`src/rtl/maxnet_pkg.sv`:
```
// maxnet_pkg: shared types, constants and the float zero test for the Maxnet sequencer.
package maxnet_pkg;
    typedef enum logic [2:0] {S_IDLE, S_LOAD, S_MUL, S_ACC, S_UPD, S_DONE} state_t;
    localparam int NUM_PU = 4;
    localparam logic [31:0] FP_ZERO = 32'h0;
    // Magnitude-only test so that -0 (80000000) is treated as zero.
    function automatic logic fp_is_zero(input logic [31:0] x);
        return x[30:0] == 31'h0;
    endfunction
endpackage

```
`src/rtl/maxnet_seq_ld_reg32.sv`:
```
// ld_reg32: 32-bit load-enable register with asynchronous active-low clear.
//   clk, rst (active-low async clear), i_ld (load enable), i_d (data in), o_q (registered value).
module ld_reg32 (
    input  logic        clk,
    input  logic        rst,
    input  logic        i_ld,
    input  logic [31:0] i_d,
    output logic [31:0] o_q
);
    always_ff @(posedge clk or negedge rst)
        if (!rst) o_q <= '0;
        else if (i_ld) o_q <= i_d;
endmodule

```
`src/rtl/maxnet_seq_nz_count4.sv`:
```
// nz_count4: counts nonzero floats among four values and reports the lowest nonzero index.
//   i_x (four 32-bit values, index 0 first), o_nz (nonzero count 0..4), o_idx (lowest nonzero index).
module nz_count4 import maxnet_pkg::*; (
    input  logic [NUM_PU-1:0][31:0] i_x,
    output logic [2:0]              o_nz,
    output logic [1:0]              o_idx
);
    always_comb begin
        o_nz  = '0;
        o_idx = '0;
        // Scanning downward lets the lowest nonzero index be the last one written.
        for (int k = NUM_PU - 1; k >= 0; k--) begin
            if (!fp_is_zero(i_x[k])) begin
                o_nz  = o_nz + 3'd1;
                o_idx = 2'(k);
            end
        end
    end
endmodule

```
`src/rtl/maxnet_seq.sv`:
```
// maxnet_seq: sequencer and activation feeder for the four-PU Maxnet layer.
//   clk, rst (async active-low), start (begin run in IDLE/DONE), in1..in4 (initial activations),
//   pu_out1..pu_out4 (ReLU outputs of the PUs), a1..a4 (activation bus), ldM / ldRes (PU load strobes),
//   busy (LOAD..UPD), done (pulse on DONE entry), winner / result (sole nonzero activation),
//   none (all zero), timeout (iteration cap hit), iter_count (iterations in current/last run).
//   All outputs are registered.
module maxnet_seq import maxnet_pkg::*; #(
    parameter int MAX_ITER = 16,
    parameter int ITER_W   = 5
) (
    input  logic              clk,
    input  logic              rst,
    input  logic              start,
    input  logic [31:0]       in1,
    input  logic [31:0]       in2,
    input  logic [31:0]       in3,
    input  logic [31:0]       in4,
    input  logic [31:0]       pu_out1,
    input  logic [31:0]       pu_out2,
    input  logic [31:0]       pu_out3,
    input  logic [31:0]       pu_out4,
    output logic [31:0]       a1,
    output logic [31:0]       a2,
    output logic [31:0]       a3,
    output logic [31:0]       a4,
    output logic              ldM,
    output logic              ldRes,
    output logic              busy,
    output logic              done,
    output logic [1:0]        winner,
    output logic [31:0]       result,
    output logic              none,
    output logic              timeout,
    output logic [ITER_W-1:0] iter_count
);
    state_t                   r_state, w_next;
    logic [NUM_PU-1:0][31:0]  w_in, w_pu, r_act;
    logic [2:0]               w_nz;
    logic [1:0]               w_idx;
    logic [ITER_W-1:0]        w_iter_inc;
    logic                     w_go, w_upd, w_last;

    assign w_in       = {in4, in3, in2, in1};
    assign w_pu       = {pu_out4, pu_out3, pu_out2, pu_out1};
    assign w_go       = start && (r_state == S_IDLE || r_state == S_DONE);
    assign w_upd      = r_state == S_UPD;
    assign w_iter_inc = iter_count + 1'b1;
    assign w_last     = w_iter_inc == ITER_W'(MAX_ITER);

    // The UPD decision looks at the live PU outputs, not the registered copies.
    nz_count4 u_nz (
        .i_x   (w_pu),
        .o_nz  (w_nz),
        .o_idx (w_idx)
    );

    always_comb begin
        w_next = r_state;
        case (r_state)
            S_IDLE, S_DONE: w_next = start ? S_LOAD : r_state;
            S_LOAD:         w_next = S_MUL;
            S_MUL:          w_next = S_ACC;
            S_ACC:          w_next = S_UPD;
            S_UPD:          w_next = (w_nz <= 3'd1 || w_last) ? S_DONE : S_MUL;
            default:        w_next = S_IDLE;
        endcase
    end

    // Strobes and status are registered from the next state so they line up with the state they mark.
    always_ff @(posedge clk or negedge rst) begin
        if (!rst) begin
            r_state    <= S_IDLE;
            ldM        <= 1'b0;
            ldRes      <= 1'b0;
            busy       <= 1'b0;
            done       <= 1'b0;
            winner     <= '0;
            none       <= 1'b0;
            timeout    <= 1'b0;
            iter_count <= '0;
        end else begin
            r_state <= w_next;
            ldM     <= w_next == S_MUL;
            ldRes   <= w_next == S_ACC;
            busy    <= w_next inside {S_LOAD, S_MUL, S_ACC, S_UPD};
            done    <= w_upd && w_next == S_DONE;
            if (w_go) begin
                iter_count <= '0;
                winner     <= '0;
                none       <= 1'b0;
                timeout    <= 1'b0;
            end else if (w_upd) begin
                iter_count <= w_iter_inc;
                if (w_nz == 3'd1) winner <= w_idx;
                none    <= w_nz == 3'd0;
                timeout <= w_nz > 3'd1 && w_last;
            end
        end
    end

    ld_reg32 u_res (
        .clk  (clk),
        .rst  (rst),
        .i_ld (w_go || (w_upd && w_nz == 3'd1)),
        .i_d  (w_go ? FP_ZERO : w_pu[w_idx]),
        .o_q  (result)
    );

    for (genvar i = 0; i < NUM_PU; i++) begin : g_act
        ld_reg32 u_act (
            .clk  (clk),
            .rst  (rst),
            .i_ld (r_state == S_LOAD || w_upd),
            .i_d  (w_upd ? w_pu[i] : w_in[i]),
            .o_q  (r_act[i])
        );
    end

    assign a1 = r_act[0];
    assign a2 = r_act[1];
    assign a3 = r_act[2];
    assign a4 = r_act[3];
endmodule

```
`config.mk`:
```
export PLATFORM = ihp-sg13g2
export DESIGN_NAME = maxnet_seq
export DESIGN_NICKNAME = d
export VERILOG_FILES = /design/src/rtl/maxnet_pkg.sv /design/src/rtl/maxnet_seq_ld_reg32.sv /design/src/rtl/maxnet_seq_nz_count4.sv /design/src/rtl/maxnet_seq.sv
export SDC_FILE = /design/constraint.sdc
export NUM_CORES = 1
export LEC_CHECK = 0
export ABC_AREA = 1
export BUFFER_PORTS_ARGS = -buffer_cell sg13g2_buf_2
export CORE_MARGIN = 22
export CORE_UTILIZATION = 55
export DETAILED_ROUTE_END_ITERATION = 16
export PLACE_DENSITY = 0.88
export RECOVER_POWER = 100
export SYNTH_ARGS = -nofsm -noshare
export SYNTH_HDL_FRONTEND = slang
export SYNTH_SLANG_ARGS = --single-unit
```
`constraint.sdc`:
```
create_clock -name clk -period 3.15 [get_ports clk]
set_clock_uncertainty 0.15 [all_clocks]
set_input_delay 0.4725 -clock clk [delete_from_list [all_inputs] [get_ports clk]]
set_output_delay 0.4725 -clock clk [all_outputs]
set_load 0.02 [all_outputs]
```
==> reports/metrics.yaml <==
outcome: "complete, but fails checks"
failed_checks: "fanout limit"
max_stage_delay_ns: 0.35
postRouteWirelength_mm: 58.3
drv_fanout: 1
maxCapViolCount: 0
crit_top_cell: "nor2_1"
floorplan.die_area_um2: 51000
h-tree-depth: 5
synth_commonest_cells: "nand2_1, nor2_1, o21ai_1"
vdd_drop_max_uv: 8280
globalRouteTotalUtil: 0.147
vias_per_cell: 5.99
r2r-end: "g_act[2].u_act.o_q[4]"
grt_overflow: 0
drtAntennaViolNets: 0
cp_max_fo: 8
post-route-period-util: 0.784
slew_violations: 0
drt_iter0_markers: 683
vias: 11200
drive_gt1_frac: 0.216
clk_pin_slew_ns: 0.03
worstPathRequired_ns: 3.25
rsz0062_at_grt: "no"
yosysMostFrequentCell: "nand2_1"
power_density_nw_per_um2: 415
cts_tree: "done"
yosys.cell_types.count: 26
hold_path_depth: 2
firstDrtPassIters: 4
r2r_cells: 10
fin_nets: 2111
seq_area_frac_synth: 0.474
drc_errors: 0
antenna_cells: 0
crit_slowest_cell: "nor2_1"
multi_input_area_um2: 8010
internal_power_w: 0.00665
worstPathArrival_ns: 2.57
grt_pass1_wl_mm: 83.3
fin_util: 0.726
fin_crit_ns: 2.47
cts_hold_buf: 0
synth.cell_area_um2: 18200
power_frac_clock: 0.236
core_area_um2: 32200
first_global_vias: 11000
p_comb_frac: 0.298
finalSetupTns_ns: 0
port_buffers: 431
setup_viol: 0
r2r_start: "r_state[2]"
worstSetupEndpointType: "register"
synth_cells: 1306
fp.dieH_um: 226
max_freq_mhz: 405
start_util: 0.564
register_area_um2: 8620
synth_fp_nets: 1565
place.gp.congestion: 0.641
cts.sinks: 176
ys_top_cells_by_area: "dfrbpq_1, nand2_1, o21ai_1"
min_path_type: "reg -> reg"
slew_headroom: 0.838
cts-resized-gates: 0
seqPwrFrac: 0.466
io_pins: 432
synth_top_area_share: 0.474
worstMarginPinSlew_ns: 0.407
clk_latency_ns: 0.37
crit_type: "in -> reg"
area_growth_syn_to_layout_pct: 28.7
leakage_nw: 691
syn_area_per_cell_um2: 13.9
die_w_um: 226
synth_flop_cell: "dfrbpq_1"
grt_max_degree: 17
whs_endpoint: "g_act[3].u_act.o_q[31]"
p_sw_w: 0.00306
switching_share: 0.315
cts_buffer_depth: 3
yosysTopAreaCell: "dfrbpq_1"
synth_seq_cells: 176
ys_warn_count: 1
numCtsBuffers: 49
routedWlPerCell_um: 31.2
grt_antenna_before_repair: 0
cp-start-kind: "input pin"
hold_start: "g_act[3].u_act.o_q[31]"
dp_hpwl_mm: 49.0
nFillCells: 1622
cts_root_buf: "buf_8"
taps: 0
regToRegSetupSlack_ns: 1.04
worstPathCellList: "buf_2 -> nor2_1 -> nand2_1 -> nor2_1 -> nand2_1 -> nor2_1 -> nand2_1 -> a21oi_2 -> nor2_1 -> nor2_1 -> buf_1 -> buf_1 -> nand2_1 -> nand2_2"
postCtsSetupBuffers: 0
rows: 47
hold_viol_final: 0
==> layout by cell type (no fill, tap or decap) <==
| cell | synthesis | layout |
|---|---|---|
| nand2b_2 | 1 | 1 |
| buf_1 | 47 | 322 |
| nor3_1 | 8 | 8 |
| nor2_2 | 17 | 14 |
| nand2_2 | 66 | 52 |
| a21oi_1 | 82 | 82 |
| nor2b_2 | 1 | 1 |
| nand2b_1 | 2 | 2 |
| nand3_1 | 70 | 70 |
| inv_8 | 1 | 1 |
| inv_1 | 79 | 95 |
| nand4_1 | 1 | 1 |
| a22oi_1 | 3 | 3 |
| buf_16 | 3 | 16 |
| buf_8 | 12 | 33 |
| dfrbpq_1 | 176 | 176 |
| buf_2 | 18 | 257 |
| nor2_1 | 193 | 196 |
| inv_2 | 9 | 9 |
| nand3b_1 | 2 | 2 |
| nand2_1 | 297 | 311 |
| a21oi_2 | 19 | 19 |
| and2_1 | 4 | 4 |
| o21ai_1 | 189 | 189 |
| nor2b_1 | 2 | 2 |
==> per-layer routing <==
layer   global-route usage  wire [µm]  vias to the layer above
Metal5            0.000544        153                        -
Metal4             0.00829       3350                       11
Metal3               0.230      26100                      466
Metal2               0.367      28700                     5246
Metal1                   -          -                     5462
==> worst max-delay path by stage <==
stage / from / end / slack [ns] / cells past startpoint
after floorplan: pu_out1[0] / u_res.o_q[10] / 1.42 / 16
after detailed placement: pu_out2[20] / u_res.o_q[16] / 0.73 / 16
after global placement: pu_out2[14] / u_res.o_q[3] / 0.79 / 14
final: pu_out1[30] / u_res.o_q[21] / 0.68 / 14
after global routing: pu_out1[22] / u_res.o_q[3] / 0.48 / 14
after CTS: r_state[2] / g_act[2].u_act.o_q[4] / 1.10 / 10
==> layout make-up <==
cell class | count | share of cell area
clock buffer | 49 | 0.0643
clock inverter | 16 | 0.00372
inverter | 89 | 0.0219
multi-input combinational | 957 | 0.342
sequential | 176 | 0.368
timing repair buffer | 579 | 0.199
==> power by group through the flow <==
stage               sequential, W  clock [W]  combinational, W
floorplan                 0.00495          0           0.00131
global placement          0.00452          0           0.00293
detailed placement        0.00455          0           0.00302
CTS                       0.00453    0.00229           0.00304
global route              0.00458    0.00239           0.00318
finish                    0.00452    0.00229           0.00289
==> worst max-delay path: cells and delay by family <==
kind,cells,cell delay (ns)
compound gates,1,0.10
simple gates,10,1.37
buf+inv,3,0.62
==> through the flow <==
stage	cell area [µm²]	instances	total power [W]	hold slack [ns]	setup WS, ns
2_1_floorplan	18200	1306	0.00626	0.176	1.42
3_3_place_gp	22200	1801	0.00745	0.127	0.794
3_5_place_dp	22200	1801	0.00756	0.130	0.729
4_1_cts	23800	1866	0.00985	0.120	1.10
5_1_grt	23400	1866	0.0101	0.118	0.478
6_report	23400	1866	0.00971	0.136	0.680
==> flip-flops by register name (all words and copies together) (netlist names) <==
signal	cells
g_act.u_act.o_q	128
u_res.o_q	32
iter_count	5
r_state	3
winner	2
busy	1
done	1
ldM	1
ldRes	1
none	1
timeout	1
==> kinds of logic (layout without fill, tap and decap cells) <==
kind of cell / count (synthesis) / after routing / synth area share
AO/OA/AOI/OAI: 293 / 293 / 0.152
buffers and inverters: 173 / 733 / 0.0822
flip-flops: 176 / 176 / 0.474
AND/OR/NAND/NOR: 664 / 664 / 0.292
Note: power is estimated with default switching activity, not from simulation.
